===== config.mk =====
export PLATFORM = asap7
export DESIGN_NAME = weight_loader_flat
export DESIGN_NICKNAME = d
export VERILOG_FILES = /design/src/rtl/weight_pkg.sv /design/src/rtl/weight_loader_if.sv /design/src/rtl/weight_shift_row.sv /design/src/rtl/weight_loader.sv /design/src/flat_wrapper.sv
export SDC_FILE = /design/constraint.sdc
export NUM_CORES = 1
export LEC_CHECK = 0
export ABC_AREA = 1
export BUFFER_PORTS_ARGS = -buffer_cell BUFx2_ASAP7_75t_R
export CORE_MARGIN = 1.5
export CORE_UTILIZATION = 59
export CORNER = WC
export CTS_CLUSTER_SIZE = 14
export DETAILED_ROUTE_END_ITERATION = 6
export GPL_TIMING_DRIVEN = 0
export MAX_ROUTING_LAYER = M5
export PLACE_DENSITY = 0.83
export SLEW_MARGIN = 20
export SYNTH_ARGS = -nofsm -noshare
export SYNTH_HDL_FRONTEND = slang
export SYNTH_SLANG_ARGS = --single-unit

===== constraint.sdc =====
# times in ps, capacitances in fF
create_clock -name Clock -period 495 [get_ports Clock]
set_clock_uncertainty 20 [all_clocks]
set_input_delay 74.25 -clock Clock [delete_from_list [all_inputs] [get_ports Clock]]
set_output_delay 74.25 -clock Clock [all_outputs]
set_load 0.5 [all_outputs]

===== src/rtl/weight_pkg.sv =====
// weight_pkg: shared definitions for the serial weight loader.
//   state_e  - loader FSM states
//   ROWS_DEF - default number of weight rows (neurons)
//   COLS_DEF - default bits per weight row
package weight_pkg;

  typedef enum logic [1:0] {
    IDLE   = 2'd0,
    SHIFT  = 2'd1,
    COMMIT = 2'd2,
    CLEAR  = 2'd3
  } state_e;

  localparam int ROWS_DEF = 10;
  localparam int COLS_DEF = 10;

endpackage


===== src/rtl/weight_loader_if.sv =====
// weight_loader_if: bus between a host and the weight loader.
//   WE/In/address - serial bit strobe, data bit, target row (latched on first bit)
//   Clear         - zero all rows
//   rd_addr       - read-port row select
//   rd_data       - registered row read
//   weight        - flattened matrix, bit r*COLS+c = W[r][c]
//   loaded        - per-row committed flags
//   busy/row_done/err - status
interface weight_loader_if #(
  parameter int ROWS   = 10,
  parameter int COLS   = 10,
  parameter int ADDR_W = 5
);
  logic                 WE;
  logic                 In;
  logic [ADDR_W-1:0]    address;
  logic                 Clear;
  logic [ADDR_W-1:0]    rd_addr;
  logic [COLS-1:0]      rd_data;
  logic [ROWS*COLS-1:0] weight;
  logic [ROWS-1:0]      loaded;
  logic                 busy;
  logic                 row_done;
  logic                 err;

  modport master (
    output WE, In, address, Clear, rd_addr,
    input  rd_data, weight, loaded, busy, row_done, err
  );

  modport slave (
    input  WE, In, address, Clear, rd_addr,
    output rd_data, weight, loaded, busy, row_done, err
  );
endinterface


===== src/rtl/weight_shift_row.sv =====
// weight_shift_row: serial row buffer plus bit counter.
//   clk_i  - clock
//   rst_i  - synchronous active-high reset
//   clr_i  - return the bit counter to 0
//   en_i   - store bit_i at column <count> and advance the count
//   bit_i  - serial data bit
//   row_o  - assembled row, bit c = c-th bit received
//   full_o - the next accepted bit completes the row (count == COLS-1)
module weight_shift_row
  import weight_pkg::*;
#(
  parameter int COLS = COLS_DEF
) (
  input  logic            clk_i,
  input  logic            rst_i,
  input  logic            clr_i,
  input  logic            en_i,
  input  logic            bit_i,
  output logic [COLS-1:0] row_o,
  output logic            full_o
);
  localparam int CW = $clog2(COLS + 1);

  logic [CW-1:0]   cnt_q, cnt_d;
  logic [COLS-1:0] row_q, row_d;

  always_comb begin
    row_d = row_q;
    cnt_d = cnt_q;
    if (clr_i) begin
      cnt_d = '0;
    end else if (en_i && (32'(cnt_q) < COLS)) begin
      // Count saturates at COLS; the FSM commits before that can matter.
      for (int c = 0; c < COLS; c++)
        if (32'(cnt_q) == c) row_d[c] = bit_i;
      cnt_d = cnt_q + CW'(1);
    end
  end

  always_ff @(posedge clk_i) begin
    if (rst_i) begin
      cnt_q <= '0;
      row_q <= '0;
    end else begin
      cnt_q <= cnt_d;
      row_q <= row_d;
    end
  end

  // Look-ahead form keeps the FSM able to jump to COMMIT on the last bit
  // without a combinational path back through en_i.
  assign full_o = (32'(cnt_q) == COLS - 1);
  assign row_o  = row_q;

endmodule


===== src/rtl/weight_loader.sv =====
// weight_loader: serially loads weight rows into a flop-based ROWSxCOLS matrix.
//   Clock  - sole clock, rising edge
//   Reset  - synchronous active-high reset
//   bus    - weight_loader_if slave: write strobe/data/address, Clear, read
//            port, flattened matrix, loaded flags, busy/row_done/err
module weight_loader
  import weight_pkg::*;
#(
  parameter int ROWS   = ROWS_DEF,
  parameter int COLS   = COLS_DEF,
  parameter int ADDR_W = 5
) (
  input  logic            Clock,
  input  logic            Reset,
  weight_loader_if.slave  bus
);
  state_e                     state_q, state_d;
  logic   [ADDR_W-1:0]        addr_q, addr_d;
  logic   [ADDR_W-1:0]        rowc_q, rowc_d;
  logic   [ROWS-1:0][COLS-1:0] w_q;
  logic   [ROWS-1:0]          loaded_q;
  logic   [COLS-1:0]          rd_q;
  logic   [COLS-1:0]          row;
  logic                       full, shift_en, cnt_clr, addr_ok;

  weight_shift_row #(.COLS(COLS)) u_row (
    .clk_i  (Clock),
    .rst_i  (Reset),
    .clr_i  (cnt_clr),
    .en_i   (shift_en),
    .bit_i  (bus.In),
    .row_o  (row),
    .full_o (full)
  );

  assign addr_ok = (32'(addr_q) < ROWS);

  always_comb begin
    state_d  = state_q;
    addr_d   = addr_q;
    rowc_d   = rowc_q;
    shift_en = 1'b0;
    case (state_q)
      IDLE: begin
        if (bus.Clear) begin
          state_d = CLEAR;
          rowc_d  = '0;
        end else if (bus.WE) begin
          shift_en = 1'b1;
          addr_d   = bus.address;
          state_d  = full ? COMMIT : SHIFT;   // full here only when COLS==1
        end
      end
      SHIFT: begin
        if (bus.Clear) begin
          state_d = CLEAR;                     // partial row dropped
          rowc_d  = '0;
        end else if (bus.WE) begin
          shift_en = 1'b1;
          if (full) state_d = COMMIT;
        end
      end
      COMMIT: state_d = IDLE;
      CLEAR: begin
        if (32'(rowc_q) == ROWS - 1) begin
          state_d = IDLE;
          rowc_d  = '0;
        end else begin
          rowc_d = rowc_q + ADDR_W'(1);
        end
      end
      default: state_d = IDLE;
    endcase
  end

  // Bit counter restarts on every entry to IDLE.
  assign cnt_clr = (state_d == IDLE);

  always_ff @(posedge Clock) begin
    if (Reset) begin
      state_q  <= IDLE;
      addr_q   <= '0;
      rowc_q   <= '0;
      w_q      <= '0;
      loaded_q <= '0;
      rd_q     <= '0;
    end else begin
      state_q <= state_d;
      addr_q  <= addr_d;
      rowc_q  <= rowc_d;
      for (int r = 0; r < ROWS; r++) begin
        if (state_q == COMMIT && addr_ok && 32'(addr_q) == r) begin
          w_q[r]      <= row;
          loaded_q[r] <= 1'b1;
        end
        if (state_q == CLEAR && 32'(rowc_q) == r) begin
          w_q[r]      <= '0;
          loaded_q[r] <= 1'b0;
        end
      end
      // Reads see the matrix before this edge's write; out-of-range reads 0.
      rd_q <= '0;
      for (int r = 0; r < ROWS; r++)
        if (32'(bus.rd_addr) == r) rd_q <= w_q[r];
    end
  end

  assign bus.weight   = w_q;
  assign bus.loaded   = loaded_q;
  assign bus.rd_data  = rd_q;
  assign bus.busy     = (state_q != IDLE);
  assign bus.row_done = (state_q == COMMIT);
  assign bus.err      = (state_q == COMMIT) && !addr_ok;

endmodule


===== src/flat_wrapper.sv =====
// flat-port wrapper written by rule: the top's interface ports become plain ports
module weight_loader_flat import weight_pkg::*;
#(
  parameter int ROWS   = ROWS_DEF,
  parameter int COLS   = COLS_DEF,
  parameter int ADDR_W = 5
)
  (Clock, Reset, bus_WE, bus_In, bus_address, bus_Clear, bus_rd_addr, bus_rd_data, bus_weight, bus_loaded, bus_busy, bus_row_done, bus_err);
  weight_loader_if #(.ROWS(ROWS), .COLS(COLS), .ADDR_W(ADDR_W)) bus_i ();
  input  logic Clock;
  input  logic Reset;
  input wire logic [$bits(bus_i.WE)-1:0] bus_WE;
  input wire logic [$bits(bus_i.In)-1:0] bus_In;
  input wire logic [$bits(bus_i.address)-1:0] bus_address;
  input wire logic [$bits(bus_i.Clear)-1:0] bus_Clear;
  input wire logic [$bits(bus_i.rd_addr)-1:0] bus_rd_addr;
  output wire logic [$bits(bus_i.rd_data)-1:0] bus_rd_data;
  output wire logic [$bits(bus_i.weight)-1:0] bus_weight;
  output wire logic [$bits(bus_i.loaded)-1:0] bus_loaded;
  output wire logic [$bits(bus_i.busy)-1:0] bus_busy;
  output wire logic [$bits(bus_i.row_done)-1:0] bus_row_done;
  output wire logic [$bits(bus_i.err)-1:0] bus_err;
  assign bus_i.WE = bus_WE;
  assign bus_i.In = bus_In;
  assign bus_i.address = bus_address;
  assign bus_i.Clear = bus_Clear;
  assign bus_i.rd_addr = bus_rd_addr;
  assign bus_rd_data = bus_i.rd_data;
  assign bus_weight = bus_i.weight;
  assign bus_loaded = bus_i.loaded;
  assign bus_busy = bus_i.busy;
  assign bus_row_done = bus_i.row_done;
  assign bus_err = bus_i.err;
  weight_loader #(.ROWS(ROWS), .COLS(COLS), .ADDR_W(ADDR_W)) u_core (.Clock(Clock), .Reset(Reset), .bus(bus_i));
endmodule

==> results of run 1 <==
worst max path at each step:
stage	end	slack [ps]
2_1_floorplan	u_core.bus.weight[79]	98
3_3_place_gp	u_core.bus.rd_data[7]	49
3_5_place_dp	u_core.bus.rd_data[7]	48
4_1_cts	bus_err	33
5_1_grt	bus_err	21
6_report	bus_err	37
cell families after synthesis:
family | after synthesis
AND/OR/NAND/NOR | 305
buffers and inverters | 236
XOR/XNOR | 1
AO/OA/AOI/OAI | 284
flip-flops | 146
worst reg2reg max path, stage delays in order, from the launching register on:
cell      delay (ps)
DFFHQNx1         107
INVx2             35
NOR2x2            27
AND3x2            34
NAND2x2           24
INVx5             25
NAND2x2           46
BUFx12f           49
NOR2x1            26
NOR2x2            21
sequential cells by signal, summed over array words and instances (netlist names):
register / count
u_core.addr_q: 5
u_core.rowc_q: 5
u_core.bus.weight: 100
u_core.u_row.row_o: 10
u_core.bus.rd_data: 10
u_core.state_q: 2
u_core.u_row.cnt_q: 4
u_core.bus.loaded: 10
through the flow:
stage	setup WS, ps	area [sq um]	hold WS (ps)	instances
global route	21.1	143	0.615	1251
detailed placement	48.3	138	59.4	1214
floorplan	98.0	125	56.2	972
global placement	49.3	138	58.4	1214
CTS	32.6	143	2.79	1248
finish	37.0	143	6.33	1251
Yosys cell counts (6+ instances only):
| library cell | instances |
|---|---|
| NAND2x2 | 6 |
| AND2x2 | 10 |
| OR2x2 | 6 |
| NAND2x1 | 46 |
| NOR2x1 | 83 |
| AND3x1 | 14 |
| NOR2x2 | 26 |
| BUFx3 | 8 |
| BUFx6f | 8 |
| DFFHQNx1 | 146 |
| AO21x1 | 51 |
| OAI22x1 | 10 |
| OR3x1 | 23 |
| INVx1 | 154 |
| BUFx2 | 38 |
| OA21x2 | 21 |
| NOR3x1 | 40 |
| AOI21x1 | 101 |
| NAND3x1 | 44 |
| INVx2 | 11 |
| OAI21x1 | 92 |
| BUFx12f | 10 |
where the power goes:
| part | switching [mW] | internal [mW] |
|---|---|---|
| sequential | 0.00286 | 0.280 |
| combinational | 0.0458 | 0.0243 |
| clock | 0.114 | 0.134 |
per-layer routing:
| layer | global-route usage | vias to the layer above | routed length [microns] |
|---|---|---|---|
| M1 | - | 3444 | - |
| M2 | 0.273 | 4778 | 1060 |
| M3 | 0.225 | 562 | 1380 |
| M4 | 0.0247 | 106 | 302 |
| M5 | 0.0294 | 0 | 92 |
| M6 | - | 0 | 0 |
| M7 | - | - | 0 |
final cells by class:
cell class	instances	area, sq um	area share
Tap cell	106	3.09	0.0216
Clock buffer	22	3.91	0.0273
Timing Repair Buffer	141	10.3	0.0719
Sequential cell	146	42.6	0.298
Inverter	171	7.96	0.0556
Clock inverter	10	0.933	0.00652
Buffer	65	7.38	0.0516
Multi-Input combinational cell	590	66.9	0.468
==> results by stage, run 1 <==
CTS:
- After clock tree synthesis, the flow added hold-fix buffers numbering 2.
- The clock net sink count is 146.
- The total setup buffers inserted after CTS is 0.
- The later pin in the worst-skew pair is clocked with a latency of 125 ps.
- The clock-pin transition on the worst setup and hold timing paths is 24 ps.
- The number of H-tree branching levels is 4.
- The cell chosen for the clock root is BUFx4.
- Gates resized during post-CTS repair numbered 0.
- TritonCTS built the clock tree.
- The number of clock buffers added by TritonCTS is 17.
- The maximum number of buffers from clock root to sink is 2.

Setup path:
- The largest single stage delay on the critical path is ~80 ps.
- The category of cells accounting for the largest share of critical-path delay is flip-flops.
- The setup slack of the worst register-to-register path is 58 ps.
- Traced cell by cell, the critical path runs through BUFx6f > AND2x2 > NOR2x2 > OA21x2 > BUFx2.
- The critical path in this run is classified as reg2out.
- Tracing the worst setup path back leads to its startpoint at u_core.addr_q[1].
- The critical path data required time is 401 ps.
- The worst reg2reg path endpoint is u_core.bus.weight[57].
- The type of element capturing the critical path is a primary output.
- The worst register-to-register path begins at u_core.state_q[0].
- At the worst endpoint, the arrival time is 364 ps.
- Measured in cells, the most critical reg-to-reg path has a length of 9.
- The worst-path maximum fanout is 6.
- The critical path depth is 5.
- The number of buffer and inverter instances along the worst setup path is 2.
- The critical path startpoint category is a flip-flop.
- The worst-path cell with the longest stage delay is DFFHQNx1.

Outcome:
- The run finished with clean final reports.

Yosys:
- The number of warnings reported in the yosys synthesis log is 1.
- Counting flops and latches in the post-synthesis netlist gives 146.
- The cell count after synthesis came out at 972.
- Yosys attributes the largest share of cell area to DFFHQNx1, AOI21x1, OAI21x1.
- The post-synthesis net count is 987.
- The post-synthesis share of cell area spent on full adders, half adders and majority gates is 0.
- The synthesized-area fraction occupied by ao, oa, aoi and oai cells was 0.254.
- After synthesis the cells add up to 125 sq um.
- For this run, the register share of the synthesized area comes to 0.341.
- The fraction of synthesized cell area in xor and xnor cells is 0.00128.
- The largest family of logic cells by synthesized area is simple AND/OR/NAND/NOR gates.
- The largest total area in the synthesized netlist belongs to DFFHQNx1.
- In the synthesized netlist the async set-or-reset flop fraction comes to 0.
- In the synthesized netlist the dominant register cell turns out to be DFFHQNx1.
- The post-synthesis cell type count is 34.
- Of the post-synthesis cell area, the dominant cell type holds 0.341.
- Of the total synthesized cell area, the portion taken by AND, OR, NAND and NOR gates is 0.280.
- After synthesis, the mean cell area works out to 0.128 sq um.

STA:
- The worst pin sits at a relative slew slack of 0.338.
- For the pin with the worst max-slew slack, the measured transition is roughly 210 ps.
- Setup repair after global routing left no endpoint under its margin.
- Setup violations remaining at the end of the flow were counted as 0.
- The minimum clock period after layout is around 460 ps.
- The final-report max-slew violation count was 0.
- The maximum clock frequency is about 2200 MHz.
- The final clock period utilization by the worst path is 0.925.
- After routing, the total negative slack on setup checks comes to 0 ps.
- The number of hold-slack violations in the final timing report is 0.

Final layout:
- The share of layout cells above drive strength 1 is 0.291.
- Leaving out fill and tap cells, the most frequent cells in the layout are BUFx2, INVx1, DFFHQNx1, AOI21x1, OAI21x1.
- The number of fill cells is 1113.
- The final-stage net count is 1147.
- The repair_antennas step left the layout with diodes totalling 0.
- The share of the core filled with cells in the final layout is 0.688.
- The library cell used most frequently in the layout, excluding fill and tap cells, is BUFx2.
- Relative to the synthesized area, the layout overhead comes to 14.6%.

Global routing:
- The overall routing resource usage is 0.148.
- Entering global routing, the biggest net connects 17 pins.
- The global-route wire length before repair is ~4300 microns.
- Summed over all layers, the global routing overflow is 0.
- The number of global-route vias before repair is approximately 8000.

Die:
- The overall die area is 308 sq um.
- The starting utilization of the core area is 0.601.
- The cell row count is 53.
- The horizontal die dimension is approximately 18 microns.
- The top-level I/O count is 138.
- The floorplan step defined a core boundary enclosing 208 sq um.
- The vertical extent of the die is 17.5 microns.

Place:
- The number of I/O port buffers is 136.
- The placer's final routability congestion estimate is roughly 0.66.
- The detailed-placement wirelength estimate is 2190 microns.

Worst hold path:
- The worst hold path was traced through 5 stages.
- The min-delay analysis places its worst path in the category in2reg.
- The origin of the worst min-delay path is bus_Clear.
- The worst hold path terminates at u_core.rowc_q[4].

Drt:
- Wires add up to 2840 microns.
- The count of routing violations after the opening detailed-route iteration is 149.
- The average routed wire per standard cell is 2.27 microns.
- After detailed routing, the number of remaining DRC violations is 0.
- The first-pass iteration count of the detailed router is 3.
- The post-detailed-route count of antenna-violating nets is 0.
- The via count is roughly 9000.
- After detailed routing, the number of vias per cell comes to roughly 7.1.

Power:
- The highest ir drop seen on vdd is around 2.2 mV.
- The overall power of the completed layout is 0.603 mW.
- The power per cell area is approximately 4200 nW/um^2.
- The total leakage power is just over 2000 nW.

Job:
- The max-capacitance violation count is 0.
(Power assumes the default switching activity.)
==> run 2: changes to the inputs <==
==> constraint.sdc (replaced) <==
# times in ps, capacitances in fF
create_clock -name Clock -period 495 [get_ports Clock]
set_clock_uncertainty 20 [all_clocks]
set_input_delay 49.5 -clock Clock [delete_from_list [all_inputs] [get_ports Clock]]
set_output_delay 49.5 -clock Clock [all_outputs]
set_load 0.5 [all_outputs]
==> results by stage, run 2 (synthesis gave the netlist of run 1 again) <==
Outcome:
- The flow ran to the end, and the final reports show no timing, DRC or antenna violations.

Drt:
- The remaining design rule violation count is 0 (unchanged).
- The post-detailed-route count of antenna-violating nets is 0 (unchanged).
- The count of routing violations after the opening detailed-route iteration is 128 (-14%).
- The wire length on M2 was 1060 microns (-0.38%).
- The detailed-routed wire length on M3 is 1390 microns (+0.43%).
- The vias per cell was 7.10 (-0.13%).
- The sum of M4 wire segment lengths after detailed routing is 307 microns (+1.7%).
- The average routed wire per standard cell is 2.27 microns (-0.21%).
- The via count is 8928 (+0.43%).
- The wire length after detailed routing is 2850 microns (+0.35%).
- The first-pass iteration count of the detailed router is 4 (+1).

STA:
- The final clock period utilization by the worst path came to 0.885 (-0.0399).
- The measured slew at the worst slew-check pin was 213 ps (+1.30 ps).
- The final-report max-slew violation count came to 0 (unchanged).
- The number of hold-slack violations in the final timing report is 0 (unchanged).
- The maximum clock frequency is 2280 MHz (+4.5%).
- The tightest hold margin is 5.37 ps (-0.958 ps).
- The post-layout worst setup margin is 56.7 ps (+19.8 ps).
- The minimum clock period after layout is 438 ps (-19.8 ps).
- The final setup violation count was 0 (unchanged).
- The worst relative slew slack is 0.334 (-0.00406).
- Setup repair after global routing left no endpoint under its margin.
- The total negative slack for setup checks came to 0 ps (unchanged).

Setup path:
- The critical path data required time is 576 ps (+176 ps).
- The number of buffer and inverter instances along the worst setup path came to 3 (+1).
- The worst reg2reg path startpoint is u_core.state_q[0].
- The critical path depth was 9 (+4).
- The worst-path maximum fanout is 10 (+4).
- The worst setup path is captured at a flip-flop.
- Among cell families on the critical path, the largest total delay comes from simple AND/OR/NAND/NOR gates.
- Traced cell by cell, the critical path runs through INVx2 > NOR2x2 > AND3x2 > NAND2x2 > INVx5 > NAND2x2 > BUFx12f > NOR2x1 > NOR2x2.
- The cell count of the worst reg-to-reg path was 9 (unchanged).
- The worst-path cell with the longest stage delay is DFFHQNx1.
- The arrival time of the worst setup path is 520 ps (+156 ps).
- The highest cell delay on the worst timing path came to 108 ps (+28 ps).
- The critical path in this run is classified as reg2reg.
- The critical path startpoint is u_core.state_q[0].
- STA classifies the critical path startpoint as a flip-flop.

Place:
- The worst slack after detailed placement is 63.0 ps (+14.7 ps).
- The placer's final routability congestion estimate came to 0.663 (unchanged).
- The number of I/O port buffers is 136 (unchanged).
- The placed instance count is 1214 (unchanged).
- The detailed-placement wirelength estimate is 2190 microns (unchanged).

Final layout:
- The area added between synthesis and finish is 15.0%.
- The number of fill cells came to 1114 (+0.090%).
- The final-stage net count is 1154 (+0.61%).
- The number of flip-flops in the largest register is 100 (unchanged).
- The most frequent standard cell in the layout excluding fill and tap cells is BUFx2.
- The filler-free cell count of the finished design came to 1258 (+0.56%).
- The share of layout cells above drive strength 1 is 0.295 (+0.00431).
- The antenna cell count came to 0 (unchanged).
- The library cells used most frequently in the layout, excluding fill and tap cells, are BUFx2, INVx1, DFFHQNx1, AOI21x1, OAI21x1.

CTS:
- The clock net sink count is 146 (unchanged).
- The number of H-tree branching levels is 4 (unchanged).
- The clock latency reported for the late side of the worst-skew pair is 126 ps (about the same).
- The cell chosen for the clock root is BUFx4.
- TritonCTS built the clock tree.
- The total setup buffers inserted after CTS came to 0 (unchanged).
- The maximum number of buffers from clock root to sink is 2 (unchanged).
- The TritonCTS buffer count is 17 (unchanged).
- The hold buffer count at cts came to 11 (+9).
- The count of instances resized after the clock tree is built came to 0 (unchanged).
- The clock-pin transition on the worst setup and hold timing paths is 24 ps (about the same).

Die:
- The horizontal die dimension was 17.5 microns (unchanged).
- The area inside the core boundary is 208 sq um (unchanged).
- The top-level I/O count is 138 (unchanged).
- The starting utilization of the core area is 0.601 (unchanged).
- The vertical extent of the die is 17.5 microns (unchanged).
- The overall die area was 308 sq um (unchanged).
- The cell row count is 53 (unchanged).

Power:
- The overall power of the completed layout came to 0.603 mW (about the same).
- The highest ir drop seen on vdd is 2.19 mV (about the same).
- The power per cell area came to 4200 nW/um^2 (-0.30%).
- The total leakage power was 2030 nW (+0.33%).

Worst hold path:
- The origin of the worst min-delay path is bus_Clear.
- The hold path depth is 6 (+1).
- In this run the worst hold path is classified as in2reg.

Global routing:
- The number of global-route vias before repair is 8137 (+0.77%).
- The remaining global-route overflow is 0 (unchanged).
- The overall routing resource usage was 0.149 (+0.000937).
- The global-route wire length before repair is 4370 microns (+0.74%).
- The pin count of the biggest net entering global routing is 17 (unchanged).

Job:
- The max-capacitance violation count is 0 (unchanged).
[run 2: changes by cell type in the layout (fill, tap and decap cells not counted), sizes merged]
cell,previous run,this run
BUF,228,235
[run 2: path summary, 6_finish.rpt]
path / slack (ps) / to
min reg2reg: 59 / u_core.bus.loaded[0]
max: 57 / u_core.bus.weight[57]
min: 5 / u_core.rowc_q[4]
max reg2reg: 57 / u_core.bus.weight[57]
[run 2: metal layers]
metal / vias to the layer above / part of all wire / GRT usage
M4: 109 / 0.11 / 0.0249
M1: 3458 / - / -
M2: 4779 / 0.37 / 0.273
M6: 0 / 0 / -
M7: - / 0 / -
M5: 0 / 0.034 / 0.0294
M3: 582 / 0.49 / 0.228
[run 2: layout make-up]
| cell class | count | area [sq um] | share of cell area |
|---|---|---|---|
| inverter | 171 | 7.96 | 0.0554 |
| buffer | 65 | 7.38 | 0.0514 |
| tap | 106 | 3.09 | 0.0215 |
| clock buffer | 22 | 3.91 | 0.0272 |
| clock inverter | 10 | 0.933 | 0.00650 |
| sequential | 146 | 42.6 | 0.297 |
| timing repair buffer | 148 | 10.8 | 0.0751 |
| multi-input combinational | 590 | 66.9 | 0.466 |
[run 2: metrics by stage]
stage,util,area (sq um)
2_1_floorplan,-,125
3_3_place_gp,0.663,138
3_5_place_dp,0.663,138
4_1_cts,0.690,143
5_1_grt,0.691,144
6_report,0.691,144
[run 2: report_power, final]
part           internal [mW]  total (mW)  switching [mW]
registers              0.280       0.283         0.00287
logic                 0.0248      0.0724          0.0460
clock network          0.134       0.248           0.113
[run 2: tightest hold or removal path, stage by stage]
cell     delay [ps]
BUFx2            19
BUFx2            27
AND2x2           34
NOR2x1           19
OAI21x1          12
AOI21x1          10
==> run 3: changes to the inputs <==
- CORE_MARGIN: 1.5 -> default
- TNS_END_PERCENT: default -> 20
==> results by stage, run 3 (synthesis gave the netlist of run 1 again) <==
Drt:
- The via count is 8931 (+0.034%).
- The post-detailed-route count of antenna-violating nets is 0 (unchanged).
- The wire length after detailed routing is 2770 microns (-2.9%).
- The first-pass iteration count of the detailed router is 4 (unchanged).
- The remaining design rule violation count is 0 (unchanged).
- The average routed wire per standard cell is 2.20 microns (-3.1%).
- The count of routing violations after the opening detailed-route iteration is 167 (+30%).
- The vias per cell is 7.09 (-0.13%).

STA:
- Setup repair after global routing left no endpoint under its margin.
- The final-report max-slew violation count is 0 (unchanged).
- The worst relative slew slack is 0.292 (-0.0410).
- The maximum clock frequency is 2280 MHz (-0.29%).
- The total negative slack for setup checks is 0 ps (unchanged).
- The minimum clock period after layout is 440 ps (+1.28 ps).
- The number of hold-slack violations in the final timing report was 0 (unchanged).
- The final setup violation count is 0 (unchanged).
- The post-layout worst setup margin is 55.5 ps (-1.28 ps).
- The measured slew at the worst slew-check pin is 226 ps (+13.1 ps).
- The tightest hold margin came to 6.63 ps (+1.26 ps).
- The final clock period utilization by the worst path came to 0.888 (+0.00258).

Place:
- The detailed-placement wirelength estimate was 2110 microns (-3.8%).
- The placer's final routability congestion estimate came to 0.638 (-3.8%).
- The cell area reported after detailed placement came to 138 sq um (unchanged).
- The worst slack after detailed placement is 63.2 ps (+0.176 ps).
- The number of I/O port buffers is 136 (unchanged).

Global routing:
- The M4 usage in global routing came to 0.0272 (+0.00222).
- The pin count of the biggest net entering global routing came to 17 (unchanged).
- The global-route track usage on M3 is 0.240 (+0.0127).
- The M2 track demand over resource in global routing is 0.296 (+0.0225).
- The number of global-route vias before repair came to 7979 (-1.9%).
- The overall routing resource usage is 0.159 (+0.0107).
- The remaining global-route overflow is 0 (unchanged).
- The global-route wire length before repair is 4240 microns (-3.1%).
- The global routing stage identified its most utilized layer as M2.

Setup path:
- The arrival time of the worst setup path came to 521 ps (about the same).
- The worst setup path is captured at a flip-flop.
- The worst reg2reg path startpoint is u_core.state_q[0].
- The critical path data required time came to 576 ps (about the same).
- The cell count of the worst reg-to-reg path is 9 (unchanged).
- The worst reg2reg path endpoint is u_core.bus.weight[57].
- The worst-path maximum fanout was 10 (unchanged).
- The type of the worst setup path is reg2reg.
- The setup slack of the worst register-to-register path came to 55 ps (about the same).
- The critical path startpoint category is a flip-flop.

Die:
- The vertical extent of the die is 16.5 microns (-5.7%).
- The cell row count came to 53 (unchanged).
- The horizontal die dimension is 16.5 microns (-5.7%).
- The overall die area came to 274 sq um (-11%).
- The starting utilization of the core area is 0.603 (+0.00224).
- The top-level I/O count is 138 (unchanged).
- The area inside the core boundary was 207 sq um (-0.37%).

Final layout:
- The number of fill cells is 1067 (-4.2%).
- The antenna cell count is 0 (unchanged).
- The area added between synthesis and finish is 16.7%.
- The sequential cell area in the final layout is 42.6 sq um (unchanged).
- The area occupied by multi-input gates is 66.9 sq um (unchanged).
- The number of flip-flops in the largest register is 100 (unchanged).
- The share of layout cells above drive strength 1 is 0.296 (+0.00122).
- The most frequent standard cell in the layout excluding fill and tap cells is BUFx2.
- The library cells used most frequently in the layout, excluding fill and tap cells, are BUFx2, INVx1, DFFHQNx1, AOI21x1, OAI21x1.
- The final-stage net count was 1156 (+0.17%).
- The finished layout cell area is 146 sq um (+1.5%).

Outcome:
- The flow ran to the end, and the final reports show no timing, DRC or antenna violations.

CTS:
- TritonCTS built the clock tree.
- The clock latency reported for the late side of the worst-skew pair is 126 ps (about the same).
- The total setup buffers inserted after CTS is 0 (unchanged).
- The clock-pin transition on the worst setup and hold timing paths was 26 ps (+2 ps).
- The maximum number of buffers from clock root to sink was 2 (unchanged).
- The clock net sink count is 146 (unchanged).
- In this run the clock root is driven by a BUFx4.
- The TritonCTS buffer count is 17 (unchanged).
- The number of H-tree branching levels is 4 (unchanged).

Job:
- The max-capacitance violation count was 0 (unchanged).

Power:
- The highest ir drop seen on vdd is 2.27 mV (+3.8%).
- The total leakage power is 2050 nW (+1.2%).
- The net switching power of the design came to 0.174 mW (+7.2%).
- The internal cell power is 0.470 mW (+7.1%).
- The power per cell area came to 4430 nW/um^2 (+5.5%).
- The share of total power in combinational logic is 0.112 (-0.008).
- The part of the power in the clock network is 0.450 (+0.039).
- The switching portion of total power is 0.269 (about the same).
- The proportion of power drawn by flip-flops and latches is 0.438 (-0.031).

Worst hold path:
- The path with the worst hold slack has its endpoint at u_core.addr_q[4].
- The worst hold-check path type is in2reg.
- The worst hold path begins at bus_address[4].
- The hold path depth is 4 (-2).
[run 3: repair_timing]
action                                 in CTS  in global routing
hold buffers                               11                  3
gates resized for setup                     0                  0
endpoints found under the hold margin      23                  3
[run 3: worst max-delay path: stages (launching register included)]
cell      delay (ps)
DFFHQNx1         109
INVx2             34
NOR2x2            28
AND3x2            34
NAND2x2           25
INVx5             24
NAND2x2           43
BUFx12f           47
NOR2x1            23
NOR2x2            20
[run 3: metrics by stage]
stage / total power, mW / std cells / utilization
3_3_place_gp: 0.363 / 1214 / 0.666
3_5_place_dp: 0.363 / 1214 / 0.666
6_report: 0.646 / 1260 / 0.704
4_1_cts: 0.645 / 1257 / 0.703
2_1_floorplan: 0.352 / 972 / -
5_1_grt: 0.658 / 1260 / 0.704
[run 3: per-layer routing]
| layer | routed length [microns] | share of wire | up-vias |
|---|---|---|---|
| M4 | 297 | 0.11 | 108 |
| M7 | 0 | 0 | - |
| M1 | - | - | 3462 |
| M3 | 1360 | 0.49 | 574 |
| M6 | 0 | 0 | 0 |
| M2 | 1020 | 0.37 | 4787 |
| M5 | 90 | 0.032 | 0 |
[run 3: area by class of cell]
type | instances | area share
Multi-Input combinational cell | 590 | 0.459
Buffer | 65 | 0.0506
Tap cell | 106 | 0.0212
Inverter | 171 | 0.0546
Clock inverter | 11 | 0.0157
Timing Repair Buffer | 150 | 0.0750
Clock buffer | 21 | 0.0313
Sequential cell | 146 | 0.292
[run 3: worst max-delay path by stage]
stage,startpoint,endpoint,slack [ps],cells after the start
after floorplan,u_core.state_q[0],u_core.bus.weight[79],98,9
after global placement,u_core.state_q[0],u_core.bus.weight[57],67,9
after detailed placement,u_core.state_q[0],u_core.bus.weight[57],63,9
after CTS,u_core.addr_q[1],bus_err,57,5
after global routing,u_core.addr_q[1],bus_err,44,5
final,u_core.state_q[0],u_core.bus.weight[57],55,9
[run 3: power groups by stage]
stage               Sequential, mW  Clock (mW)  Combinational (mW)
finish                       0.283       0.291              0.0725
global route                 0.283       0.300              0.0753
CTS                          0.283       0.290              0.0719
detailed placement           0.292           0              0.0706
global placement             0.292           0              0.0703
floorplan                    0.292           0              0.0596
